### src/rtl/adder_arb_pkg.sv
// Shared types and constants for the arbitrated adder.
package adder_arb_pkg;
  localparam int DEF_DATA_WIDTH = 16;
  localparam int DEF_NUM_REQ    = 4;

  typedef enum logic {EMPTY, FULL} buf_state_t;

  // Round-robin successor of grant g among n requesters.
  function automatic int unsigned next_ptr(input int unsigned g, input int unsigned n);
    return (g + 1 >= n) ? 0 : g + 1;
  endfunction
endpackage

### src/rtl/adder.sv
// Parameterized ripple adder: {c_out, sum} = a + b + c_in.
module adder #(
  parameter int DATA_WIDTH = 16
) (
  input  logic [DATA_WIDTH-1:0] a,
  input  logic [DATA_WIDTH-1:0] b,
  input  logic                  c_in,
  output logic [DATA_WIDTH-1:0] sum,
  output logic                  c_out
);
  assign {c_out, sum} = {1'b0, a} + {1'b0, b} + {{DATA_WIDTH{1'b0}}, c_in};
endmodule

### src/rtl/rr_arbiter.sv
// Round-robin arbiter: search starts at ptr and wraps; ptr moves past the winner on advance.
module rr_arbiter
  import adder_arb_pkg::*;
#(
  parameter int NUM_REQ = DEF_NUM_REQ,
  localparam int ID_W   = $clog2(NUM_REQ)
) (
  input  logic               clk,
  input  logic               rst_n,
  input  logic [NUM_REQ-1:0] req,
  input  logic               enable,
  input  logic               advance,
  output logic [NUM_REQ-1:0] grant,
  output logic [ID_W-1:0]    grant_idx
);
  logic [ID_W-1:0] ptr;
  logic            found;

  // Two passes: indices at/after ptr first, then the wrapped-around ones.
  always_comb begin
    grant     = '0;
    grant_idx = '0;
    found     = 1'b0;
    if (enable) begin
      for (int i = 0; i < NUM_REQ; i++) begin
        if (!found && req[i] && (ID_W'(i) >= ptr)) begin
          found     = 1'b1;
          grant[i]  = 1'b1;
          grant_idx = ID_W'(i);
        end
      end
      for (int i = 0; i < NUM_REQ; i++) begin
        if (!found && req[i] && (ID_W'(i) < ptr)) begin
          found     = 1'b1;
          grant[i]  = 1'b1;
          grant_idx = ID_W'(i);
        end
      end
    end
  end

  always_ff @(posedge clk or negedge rst_n) begin
    if (!rst_n)       ptr <= '0;
    else if (advance) ptr <= ID_W'(next_ptr(32'(grant_idx), NUM_REQ));
  end
endmodule

### src/rtl/adder_arbiter.sv
// Shares one adder among NUM_REQ valid/ready requesters; single-entry registered result buffer.
module adder_arbiter
  import adder_arb_pkg::*;
#(
  parameter int DATA_WIDTH = DEF_DATA_WIDTH,
  parameter int NUM_REQ    = DEF_NUM_REQ,
  localparam int ID_W      = $clog2(NUM_REQ)
) (
  input  logic                          clk,
  input  logic                          rst_n,
  input  logic [NUM_REQ-1:0]            req_valid,
  output logic [NUM_REQ-1:0]            req_ready,
  input  logic [NUM_REQ*DATA_WIDTH-1:0] req_a,
  input  logic [NUM_REQ*DATA_WIDTH-1:0] req_b,
  input  logic [NUM_REQ-1:0]            req_c_in,
  output logic                          rsp_valid,
  input  logic                          rsp_ready,
  output logic [ID_W-1:0]               rsp_id,
  output logic [DATA_WIDTH-1:0]         rsp_sum,
  output logic                          rsp_c_out
);
  buf_state_t state, state_nxt;
  logic                                 can_accept, accept;
  logic [NUM_REQ-1:0]                   grant;
  logic [ID_W-1:0]                      grant_idx;
  logic [NUM_REQ-1:0][DATA_WIDTH-1:0]   a_arr, b_arr;
  logic [DATA_WIDTH-1:0]                sum;
  logic                                 c_out;

  assign a_arr = req_a;
  assign b_arr = req_b;

  // A full buffer can still take a new result when it is drained this same cycle.
  assign can_accept = (state == EMPTY) | rsp_ready;
  assign req_ready  = grant;
  assign accept     = |(req_valid & grant);

  rr_arbiter #(.NUM_REQ(NUM_REQ)) u_arb (
    .clk       (clk),
    .rst_n     (rst_n),
    .req       (req_valid),
    .enable    (can_accept & rst_n),
    .advance   (accept),
    .grant     (grant),
    .grant_idx (grant_idx)
  );

  adder #(.DATA_WIDTH(DATA_WIDTH)) u_adder (
    .a     (a_arr[grant_idx]),
    .b     (b_arr[grant_idx]),
    .c_in  (req_c_in[grant_idx]),
    .sum   (sum),
    .c_out (c_out)
  );

  always_comb begin
    state_nxt = state;
    case (state)
      EMPTY:   if (accept) state_nxt = FULL;
      FULL:    if (rsp_ready && !accept) state_nxt = EMPTY;
      default: state_nxt = EMPTY;
    endcase
  end

  always_ff @(posedge clk or negedge rst_n) begin
    if (!rst_n) begin
      state     <= EMPTY;
      rsp_id    <= '0;
      rsp_sum   <= '0;
      rsp_c_out <= 1'b0;
    end else begin
      state <= state_nxt;
      if (accept) begin
        rsp_id    <= grant_idx;
        rsp_sum   <= sum;
        rsp_c_out <= c_out;
      end
    end
  end

  assign rsp_valid = (state == FULL);
endmodule

### config.mk
export PLATFORM = ihp-sg13g2
export DESIGN_NAME = adder_arbiter
export DESIGN_NICKNAME = d
export VERILOG_FILES = /design/src/rtl/adder_arb_pkg.sv /design/src/rtl/adder.sv /design/src/rtl/rr_arbiter.sv /design/src/rtl/adder_arbiter.sv
export SDC_FILE = /design/constraint.sdc
export NUM_CORES = 1
export LEC_CHECK = 0
export BUFFER_PORTS_ARGS = -buffer_cell sg13g2_buf_2
export CORE_ASPECT_RATIO = 0.75
export CORE_MARGIN = 17
export CORE_UTILIZATION = 48
export DETAILED_ROUTE_END_ITERATION = 10
export GPL_ROUTABILITY_DRIVEN = 0
export PLACE_DENSITY = 0.88
export SYNTH_ARGS = -nofsm -noshare
export SYNTH_HDL_FRONTEND = slang
export SYNTH_HIERARCHICAL = 1
export SYNTH_SLANG_ARGS = --single-unit
### constraint.sdc
create_clock -name clk -period 3 [get_ports clk]
set_input_delay 0.15 -clock clk [delete_from_list [all_inputs] [get_ports clk]]
set_output_delay 0.15 -clock clk [all_outputs]
set_load 0.1 [all_outputs]
==> reports/results.ini, run 1 <==
[critical_path]
critPathKind = flip-flop to flip-flop
r2r-end = rsp_sum[15]
r2r_setup_slack_ns = 0.12
path_max_fanout = 7
cp.arrival_ns = 2.95
end_kind = flip-flop
r2r_cells = 17
cpPeakStageDelay_ns = 0.38
worstPathRequired_ns = 3.07
cpLargestDelayFamily = buffers and inverters
r2r-start = u_arb/ptr[1]
crit_buf_inv = 4
startpoint_type = flip-flop
cp_cell_sequence = buf_1, nand2b_1, a21oi_1, nor3_2, nand2_1, inv_1, buf_2, buf_1, mux4_1, a22oi_1, nand2b_1, a221oi_1, nor2b_2, o21ai_1, o21ai_1, xnor2_1, mux2_1
slowest_stage = mux4_1

[logic_synthesis]
syn_area_per_cell_um2 = 18.5
synthMuxAreaShare_pct = 35.5
ys.flop_type = dfrbpq_1
synth_top_area_share_pct = 27.9
syn_area_mm2 = 0.00451
synth-simple-area-share_pct = 13.5
seq_area_frac_synth_pct = 23.9
yosysMostFrequentCell = mux4_1
synth_common_cells = mux4_1, xnor2_1, dfrbpq_1, mux2_1, nand2_1
synth.ff_latch_count = 22
synth_nets = 382
yosys.area.top_type = mux4_1
ys_warn_count = 5
syn_inst = 243
synth_cell_types = 30
synth.area.top_cells = mux4_1, dfrbpq_1, xnor2_1
synth-compound-area-share_pct = 11.2
synth_xor_area_share_pct = 10.3
synth_comb_area_leader = multiplexers

[final_layout]
area_growth_pct = 33.5
n_antenna_cell = 0
final_nets = 559
drive_above_1_share_pct = 42.6

[grt]
antenna_found_initial = 0
grt_first_pass_wirelength_mm = 18.8
grt_max_degree = 9
grt-ovfl-total = 0
grt_pass1_vias = 2721
track_usage_pct = 9.61

[floorplanning]
tapCellCount = 0
num_rows = 21
start_util_pct = 51.0
coreArea_mm2 = 0.00884
die_h_um = 118
dieArea_mm2 = 0.0172
die_x_um = 146
ioPinCount = 163

[timing]
final.setup.tns_ns = 0
skew_ns = 0.00687
rsz0062_at_grt = no
maxSlewViolCount = 0
finalCriticalPeriod_ns = 2.88
final-setup-viol-count = 0
drv_fanout = 0
max_freq_mhz = 347
tightest_slew_ns = 0.323
slew_headroom_pct = 87.1
hold_viol = 0
period_share_pct = 96.0
fin_hold_ws_ns = 0.171

[route]
drc = 0
first_pass_iters = 4
vias = 2531
ant_nets = 0
wl_mm = 12.5
via_per_inst = 6.03
dr.first_iter.drc_count = 164
wl_per_cell_um = 29.7

[clocking]
clkSinkCount = 22
htree_levels = 2
cts_buffers = 5
clkTransAtPathRegs_ns = 0.04
cts_root_buf = buf_4
clock_latency_ns = 0.19
cts_max_path_buffers = 2
cts_tree = done

[power]
p_leak_nw = 221
p_sw_mw = 1.05
pwr-share-clk_pct = 5.6
p_int_mw = 1.26
irDropWorstVdd_v = 0.00728
p_per_area_mw_per_mm2 = 385
pwr-share-comb_pct = 66.5
p_sw_share_pct = 45.4
seqPwrFrac_pct = 27.9

[placement]
hpwl_mm = 11.1
port_buffers = 162

[worst_hold_path]
hold_class = primary input to asynchronous set/reset pin

[outcome]
status = finished, final reports clean

[job]
cap_viol_max_count = 0

-- power groups by stage --
| stage | clock, mW | combinational [mW] | sequential, mW |
|---|---|---|---|
| after global routing | 0.147 | 1.63 | 0.658 |
| after CTS | 0.131 | 1.53 | 0.649 |
| after floorplan | 0 | 0.814 | 1.09 |
| final | 0.131 | 1.54 | 0.646 |
| after detailed placement | 0 | 1.53 | 0.652 |
| after global placement | 0 | 1.49 | 0.648 |
-- area by class of cell --
| cell class | count | area, µm² |
|---|---|---|
| Multi-Input combinational cell | 203 | 3180 |
| Fill cell | 428 | 2820 |
| Timing Repair Buffer | 182 | 1640 |
| Sequential cell | 22 | 1080 |
| Clock buffer | 5 | 72.6 |
| Inverter | 6 | 32.7 |
| Clock inverter | 2 | 10.9 |
-- cell families (layout without fill, tap and decap cells) --
kind of cell    after synthesis  count (layout)
compound gates               48              48
xor+xnor                     32              32
buf+inv                      18             195
flops                        22              22
mux                          52              52
simple gates                 71              71
-- layout by cell type, fill, tap and decap left out, types with 2 or more instances in the layout --
master      n
buf_1      15
a21o_1      7
mux4_1     33
buf_2     164
nor2_1     17
and2_1      4
nand4_1     2
xor2_1      7
nand2_1    19
and3_1      2
or2_1       4
a221oi_1    4
o21ai_1    17
nor2b_1     5
a21oi_1    12
nand3_1     2
mux2_1     19
nand2b_1   10
xnor2_1    25
a22oi_1     5
a21oi_2     2
inv_1       8
buf_4       8
dfrbpq_1   22
-- how the worst max path moves through the flow --
| stage | from | end | slack [ns] | cells past startpoint |
|---|---|---|---|---|
| detailed placement | u_arb/ptr[1] | rsp_sum[15] | 0.11 | 19 |
| floorplan | rsp_valid | rsp_sum[15] | 0.43 | 18 |
| CTS | u_arb/ptr[1] | rsp_sum[15] | 0.11 | 19 |
| global route | u_arb/ptr[1] | rsp_sum[15] | 0.007 | 19 |
| finish | u_arb/ptr[1] | rsp_sum[15] | 0.12 | 17 |
| global placement | u_arb/ptr[1] | rsp_sum[15] | 0.32 | 19 |
-- metrics by stage --
step / worst slack (ns) / util, % / cells / power (mW) / area (µm²)
after floorplan: 0.433 / - / 243 / 1.91 / 4510
after CTS: 0.105 / 67.8 / 419 / 2.31 / 5990
after detailed placement: 0.111 / 66.8 / 412 / 2.18 / 5910
after global routing: 0.00749 / 68.1 / 420 / 2.43 / 6020
after global placement: 0.320 / 66.8 / 412 / 2.14 / 5910
final: 0.121 / 68.1 / 420 / 2.31 / 6020
-- layer usage --
metal / vias to the layer above / track usage (%) / wire (µm)
Metal1: 1316 / - / -
Metal2: 1156 / 25.3 / 7080
Metal3: 59 / 14.5 / 5120
Metal4: 0 / 0.0271 / 262
Metal5: - / 0 / 0
-- timing repair --
item,CTS,global route
setup endpoints to repair,0,4
setup buffers,0,1
hold buffers,0,0
resized for setup,0,4
-- registers in the layout (all words and copies together), names as in the netlist --
| signal | count |
|---|---|
| rsp_c_out | 1 |
| rsp_valid | 1 |
| rsp_id | 2 |
| u_arb/ptr | 2 |
| rsp_sum | 16 |
(Power assumes the default switching activity.)
==> run 2: changes to the inputs <==
CELL_PAD_IN_SITES_DETAIL_PLACEMENT = 1   (was unset)
CELL_PAD_IN_SITES_GLOBAL_PLACEMENT = 2   (was unset)
CORE_MARGIN = 22   (was 17)
CORE_UTILIZATION = 29   (was 48)
PLACE_DENSITY = 0.87   (was 0.88)
==> run 2 against run 1 <==
  * Clock skew is 0.0017 ns lower
  * Critical path depth increased by 2
  * Largest cell class unchanged
  * Register-to-register slack improved by 0.10 ns
  * Global-route usage shrank 3.0 points
  * Largest power group unchanged
  * Critical path type unchanged
  * Core utilization decreased by 28 points
  * Highest routed layer unchanged
==> reports/results.ini, run 2 (same netlist as run 1, synthesis figures left out) <==
[final_layout]
drive_above_1_share_pct = 42.9  ; was 42.6%
final_nets = 559  ; unchanged
n_antenna_cell = 0  ; unchanged
largest_reg_flops = 16  ; unchanged
final_util_pct = 39.9  ; was 68.1%
final_cells = 420  ; unchanged
regMostFlops = rsp_sum  ; unchanged
finalInstanceArea_mm2 = 0.00606  ; was 0.00602 mm²
final_cell_mix = buf_2, mux4_1, xnor2_1  ; unchanged
top_regs = rsp_sum (16), rsp_id (2), u_arb/ptr (2)  ; unchanged
mostFrequentLayoutCell = buf_2  ; unchanged
fillCellCount = 1104  ; was 428
area_growth_pct = 34.5  ; was 33.5%

[critical_path]
worstPathRequired_ns = 3.03  ; was 3.07 ns
r2r-end = rsp_sum[15]  ; unchanged
startpoint_type = flip-flop  ; unchanged
cp.arrival_ns = 2.80  ; was 2.95 ns
critPathKind = flip-flop to flip-flop  ; unchanged
r2r-start = u_arb/ptr[1]  ; unchanged
end_kind = flip-flop  ; unchanged
endpoint = rsp_sum[15]  ; unchanged
crit_path_start = u_arb/ptr[1]  ; unchanged
r2r_setup_slack_ns = 0.22  ; was 0.12 ns
r2r_cells = 19  ; was 17
path_max_fanout = 8  ; was 7

[timing]
finalCriticalPeriod_ns = 2.78  ; was 2.88 ns
hold_viol = 0  ; unchanged
skew_ns = 0.00520  ; was 0.00687 ns
tightest_slew_ns = 0.362  ; was 0.323 ns
final-setup-viol-count = 0  ; unchanged
final.setup.tns_ns = 0  ; unchanged
max_freq_mhz = 360  ; was 347 MHz
rsz0062_at_grt = no  ; unchanged
maxSlewViolCount = 0  ; unchanged
period_share_pct = 92.5  ; was 96.0%
drv_fanout = 0  ; unchanged
slew_headroom_pct = 85.5  ; was 87.1%

[clocking]
htree_levels = 2  ; unchanged
clkTransAtPathRegs_ns = 0.03  ; was 0.04 ns
clock_latency_ns = 0.15  ; was 0.19 ns
cts_setup_buffers = 0  ; unchanged
cts_max_path_buffers = 2  ; unchanged
clkSinkCount = 22  ; unchanged
cts_root_buf = buf_8  ; was buf_4
cts_tree = done  ; unchanged
cts_buffers = 5  ; unchanged

[grt]
antenna_found_initial = 0  ; unchanged
grt_pass1_vias = 2815  ; was 2721
track_usage_pct = 6.62  ; was 9.61%
grt_first_pass_wirelength_mm = 21.3  ; was 18.8 mm
grt_max_degree = 9  ; unchanged
grt-ovfl-total = 0  ; unchanged

[power]
irDropWorstVdd_v = 0.00528  ; was 0.00728 V
p_per_area_mw_per_mm2 = 397  ; was 385 mW/mm²
p_leak_nw = 566  ; was 221 nW

[route]
wl_mm = 14.6  ; was 12.5 mm
first_pass_iters = 4  ; unchanged
dr.first_iter.drc_count = 69  ; was 164
vias = 2496  ; was 2531
via_per_inst = 5.94  ; was 6.03
wl_metal2_mm = 8.20  ; was 7.08 mm
wl_per_cell_um = 34.7  ; was 29.7 µm
wl_metal3_mm = 6.35  ; was 5.12 mm
ant_nets = 0  ; unchanged
metal4_length_um = 40  ; was 262 µm
drc = 0  ; unchanged

[floorplanning]
dieArea_mm2 = 0.0286  ; was 0.0172 mm²
die_h_um = 152  ; was 118 µm
start_util_pct = 29.7  ; was 51.0%
coreArea_mm2 = 0.0152  ; was 0.00884 mm²
num_rows = 28  ; was 21
ioPinCount = 163  ; unchanged
die_x_um = 188  ; was 146 µm
tapCellCount = 0  ; unchanged

[placement]
placed_cells = 413  ; was 412
postPlaceCellArea_mm2 = 0.00593  ; was 0.00591 mm²
hpwl_mm = 13.0  ; was 11.1 mm
port_buffers = 162  ; unchanged

[worst_hold_path]
hold_class = primary input to asynchronous set/reset pin  ; unchanged

[outcome]
status = finished, final reports clean  ; unchanged

[job]
cap_viol_max_count = 0  ; unchanged

## run 2: worst min path at each step
stage,from,to,slack (ns)
after floorplan,rst_n,rsp_c_out,0.25
after global placement,rsp_sum[10],rsp_sum[10],0.31
after detailed placement,rsp_sum[13],rsp_sum[13],0.31
after CTS,rst_n,rsp_id[0],0.24
after global routing,rst_n,rsp_id[0],0.24
final,rst_n,rsp_id[0],0.24
## run 2: critical path, stage by stage (launching register included)
cell and delay (ns):
dfrbpq_1 0.23, buf_1 0.14, nand2b_1 0.09, a21oi_1 0.08
nor3_2 0.13, nand2_2 0.10, inv_2 0.08, buf_8 0.11
buf_1 0.12, mux4_1 0.28, a21o_1 0.13, o21ai_1 0.08
a21oi_2 0.14, a21o_2 0.20, a221oi_1 0.18, nor2b_2 0.10
o21ai_1 0.13, o21ai_1 0.10, xnor2_1 0.11, mux2_1 0.11
## run 2: stage by stage
step / hold slack [ns] / power (mW) / worst slack, ns
2_1_floorplan: 0.247 / 1.91 / 0.433
3_3_place_gp: 0.307 / 2.17 / 0.307
3_5_place_dp: 0.310 / 2.21 / 0.134
4_1_cts: 0.241 / 2.42 / 0.106
5_1_grt: 0.239 / 2.53 / 0.0428
6_report: 0.237 / 2.40 / 0.224
## run 2: metal layers
metal | track usage, % | part of all wire [%] | up-vias
Metal1 | - | - | 1314
Metal5 | 0 | 0 | -
Metal2 | 16.6 | 56 | 1170
Metal4 | 0 | 0.27 | 0
Metal3 | 10.6 | 44 | 12
## run 2: final cells by class
cell class / instances / area (µm²) / area share (%)
multi-input combinational: 203 / 3190 / 52.5
timing repair buffer: 182 / 1640 / 27.0
sequential: 22 / 1080 / 17.8
clock buffer: 5 / 118 / 1.94
inverter: 6 / 34.5 / 0.569
clock inverter: 2 / 10.9 / 0.180
## run 2: where the power goes
part | internal [mW] | switching, mW
Sequential | 0.597 | 0.0507
Clock | 0.125 | 0.0816
Combinational | 0.604 | 0.946
## run 2: what timing repair did
action	in CTS	in global routing
endpoints found under the setup margin	0	4
gates resized for setup	0	4
hold buffers	0	0
==> run 3: changes to the inputs <==
ABC_AREA = 1   (was unset)
CORE_UTILIZATION = 27   (was 29)
==> run 3 against run 2 <==
  * Synthesized cell count grew 81%
  * Routed wire length grew 24%
  * Highest routed layer unchanged
  * Maximum frequency shrank 1.9%
  * Critical path depth grew 15
  * Sequential power grew 2%
  * Core utilization shrank 2.9 points
  * Synthesized area grew 15%
  * Clock power is essentially flat
  * Clock skew shrank 0.0033 ns
  * Worst hold slack lost 0.027 ns
==> reports/results.ini, run 3 <==
[critical_path]
slowest_stage = dfrbpq_2  ; was mux4_1
path_max_fanout = 4  ; was 8
critPathKind = flip-flop to flip-flop  ; unchanged
startpoint_type = flip-flop  ; unchanged
crit_top_cell = nand2_2  ; was o21ai_1
end_kind = flip-flop  ; unchanged
cp.arrival_ns = 2.86  ; was 2.80 ns
cpPeakStageDelay_ns = 0.20  ; was 0.28 ns
worstPathRequired_ns = 3.03  ; about the same

[final_layout]
fillCellCount = 1489  ; was 1104
mostFrequentLayoutCell = buf_2  ; unchanged
top_regs = rsp_sum (16), rsp_id (2), u_arb/ptr (2)  ; unchanged
final_util_pct = 37.0  ; was 39.9%
area_growth_pct = 33.2  ; was 34.5%
largest_reg_flops = 16  ; unchanged
finalInstanceArea_mm2 = 0.00693  ; was 0.00606 mm²
n_antenna_cell = 0  ; unchanged
final_cell_mix = buf_2, nand2_1, a21oi_1  ; was buf_2, mux4_1, xnor2_1
drive_above_1_share_pct = 43.4  ; was 42.9%
regMostFlops = rsp_sum  ; unchanged
final_nets = 786  ; was 559

[timing]
skew_ns = 0.00191  ; was 0.00520 ns
max_freq_mhz = 353  ; was 360 MHz
drv_fanout = 0  ; unchanged
final-setup-viol-count = 0  ; unchanged
tightest_slew_ns = 0.246  ; was 0.362 ns
slew_headroom_pct = 90.2  ; was 85.5%
rsz0062_at_grt = yes  ; was no
finalCriticalPeriod_ns = 2.83  ; was 2.78 ns
period_share_pct = 94.3  ; was 92.5%
maxSlewViolCount = 0  ; unchanged
hold_viol = 0  ; unchanged

[grt]
antenna_found_initial = 0  ; unchanged
track_usage_pct = 6.91  ; was 6.62%
grt_pass1_vias = 3794  ; was 2815
grt_max_degree = 9  ; unchanged
grt_first_pass_wirelength_mm = 26.7  ; was 21.3 mm
grt-ovfl-total = 0  ; unchanged

[floorplanning]
start_util_pct = 27.8  ; was 29.7%
coreArea_mm2 = 0.0187  ; was 0.0152 mm²
num_rows = 31  ; was 28
die_x_um = 204  ; was 188 µm
tapCellCount = 0  ; unchanged
dieArea_mm2 = 0.0336  ; was 0.0286 mm²
ioPinCount = 163  ; unchanged
die_h_um = 164  ; was 152 µm

[clocking]
cts_buffers = 5  ; unchanged
clock_latency_ns = 0.14  ; was 0.15 ns
htree_levels = 2  ; unchanged
cts_root_buf = buf_8  ; unchanged
clkSinkCount = 22  ; unchanged
cts_tree = done  ; unchanged
cts_max_path_buffers = 2  ; unchanged
clkTransAtPathRegs_ns = 0.03  ; about the same

[logic_synthesis]
syn_area_mm2 = 0.00520  ; was 0.00451 mm²
synth_top_area_share_pct = 20.7  ; was 27.9%
syn_inst = 439  ; was 243
yosysMostFrequentCell = nand2_1  ; was mux4_1
seq_area_frac_synth_pct = 20.7  ; was 23.9%
ys.flop_type = dfrbpq_1  ; unchanged
ys_warn_count = 5  ; unchanged
synth.area.top_cells = dfrbpq_1, nand2_1, a21oi_1  ; was mux4_1, dfrbpq_1, xnor2_1
synth_nets = 578  ; was 382
synth_cell_types = 27  ; was 30
yosys.area.top_type = dfrbpq_1  ; was mux4_1
syn_area_per_cell_um2 = 11.9  ; was 18.5 µm²
synth_common_cells = nand2_1, a21oi_1, nor2_2, a22oi_1, inv_1  ; was mux4_1, xnor2_1, dfrbpq_1, mux2_1, nand2_1
synth.ff_latch_count = 22  ; unchanged

[worst_hold_path]
hold_class = primary input to flip-flop  ; was primary input to asynchronous set/reset pin

[power]
p_sw_share_pct = 52.1  ; was 44.8%
finalPower_mw = 3.09  ; was 2.40 mW
pwr-share-comb_pct = 71.9  ; was 64.5%
pwr-share-clk_pct = 6.6  ; was 8.6%
p_int_mw = 1.48  ; was 1.33 mW
p_sw_mw = 1.61  ; was 1.08 mW
p_per_area_mw_per_mm2 = 445  ; was 397 mW/mm²
irDropWorstVdd_v = 0.00870  ; was 0.00528 V
p_leak_nw = 709  ; was 566 nW
seqPwrFrac_pct = 21.5  ; was 26.9%

[placement]
port_buffers = 162  ; unchanged
hpwl_mm = 15.9  ; was 13.0 mm
postPlaceCellArea_mm2 = 0.00652  ; was 0.00593 mm²

[route]
wl_mm = 18.1  ; was 14.6 mm
vias = 3547  ; was 2496
drc = 0  ; unchanged
first_pass_iters = 4  ; unchanged
ant_nets = 0  ; unchanged
wl_per_cell_um = 28.0  ; was 34.7 µm
via_per_inst = 5.48  ; was 5.94
dr.first_iter.drc_count = 163  ; was 69

[job]
cap_viol_max_count = 0  ; unchanged

[outcome]
status = finished, final reports clean  ; unchanged

-- run 3: power groups by stage --
| stage | Clock, mW | Sequential, mW | Combinational [mW] |
|---|---|---|---|
| final | 0.204 | 0.663 | 2.22 |
| after CTS | 0.208 | 0.662 | 2.13 |
| after floorplan | 0 | 1.08 | 1.29 |
| after detailed placement | 0 | 0.663 | 2.12 |
| after global placement | 0 | 0.659 | 2.06 |
| after global routing | 0.220 | 0.675 | 2.41 |
-- run 3: per-stage QoR --
step	setup TNS, ns	cells	setup slack, ns	hold WS (ns)
after global routing	-0.369	647	-0.125	0.213
final	0	647	0.170	0.209
after global placement	0	616	0.199	0.315
after floorplan	0	439	0.471	0.247
after detailed placement	-0.00623	616	-0.00491	0.313
after CTS	0	623	0.0544	0.202
-- run 3: area by class of cell --
type | instances | area [µm²] | area share, %
clock buffer | 5 | 118 | 1.70
multi-input combinational | 360 | 3500 | 50.5
inverter | 29 | 189 | 2.72
timing repair buffer | 229 | 2030 | 29.3
clock inverter | 2 | 10.9 | 0.157
sequential | 22 | 1080 | 15.6
-- run 3: critical path, delay by kind of cell (launching register included) --
family          cells  cell delay [ns]
compound gates      3             0.36
buf+inv             3             0.21
flops               1             0.20
simple gates       28             1.97
-- run 3: metal layers --
metal   routed length (µm)  track usage, %
Metal2               10100            18.0
Metal3                7600            10.5
Metal4                 380           0.177
Metal5                   0               0
-- run 3: cells by family after synthesis --
family	synth area share (%)
AO/OA/AOI/OAI	20.7
AND/OR/NAND/NOR	40.2
buffers and inverters	12.8
XOR/XNOR	5.58
flip-flops	20.7
-- run 3: what timing repair did --
action	4_1_cts	5_1_grt
hold buffers	0	0
gates resized for setup	2	26
setup buffers	0	24
endpoints found under the setup margin	2	7
cloned	0	0
pin swaps	0	14
-- run 3: path summary, 6_finish.rpt --
check / depth (start not counted) / slack [ns] / endpoint / start
setup / recovery: 34 / 0.17 / rsp_sum[15] / u_arb/ptr[0]
hold / removal: 3 / 0.21 / rsp_valid / rsp_ready
setup reg to reg: 34 / 0.17 / rsp_sum[15] / u_arb/ptr[0]
hold reg to reg: 2 / 0.34 / rsp_sum[5] / rsp_sum[5]
max in group asynchronous: 4 / 2.05 / rsp_sum[8] / rst_n
min in group asynchronous: 1 / 0.23 / rsp_sum[0] / rst_n
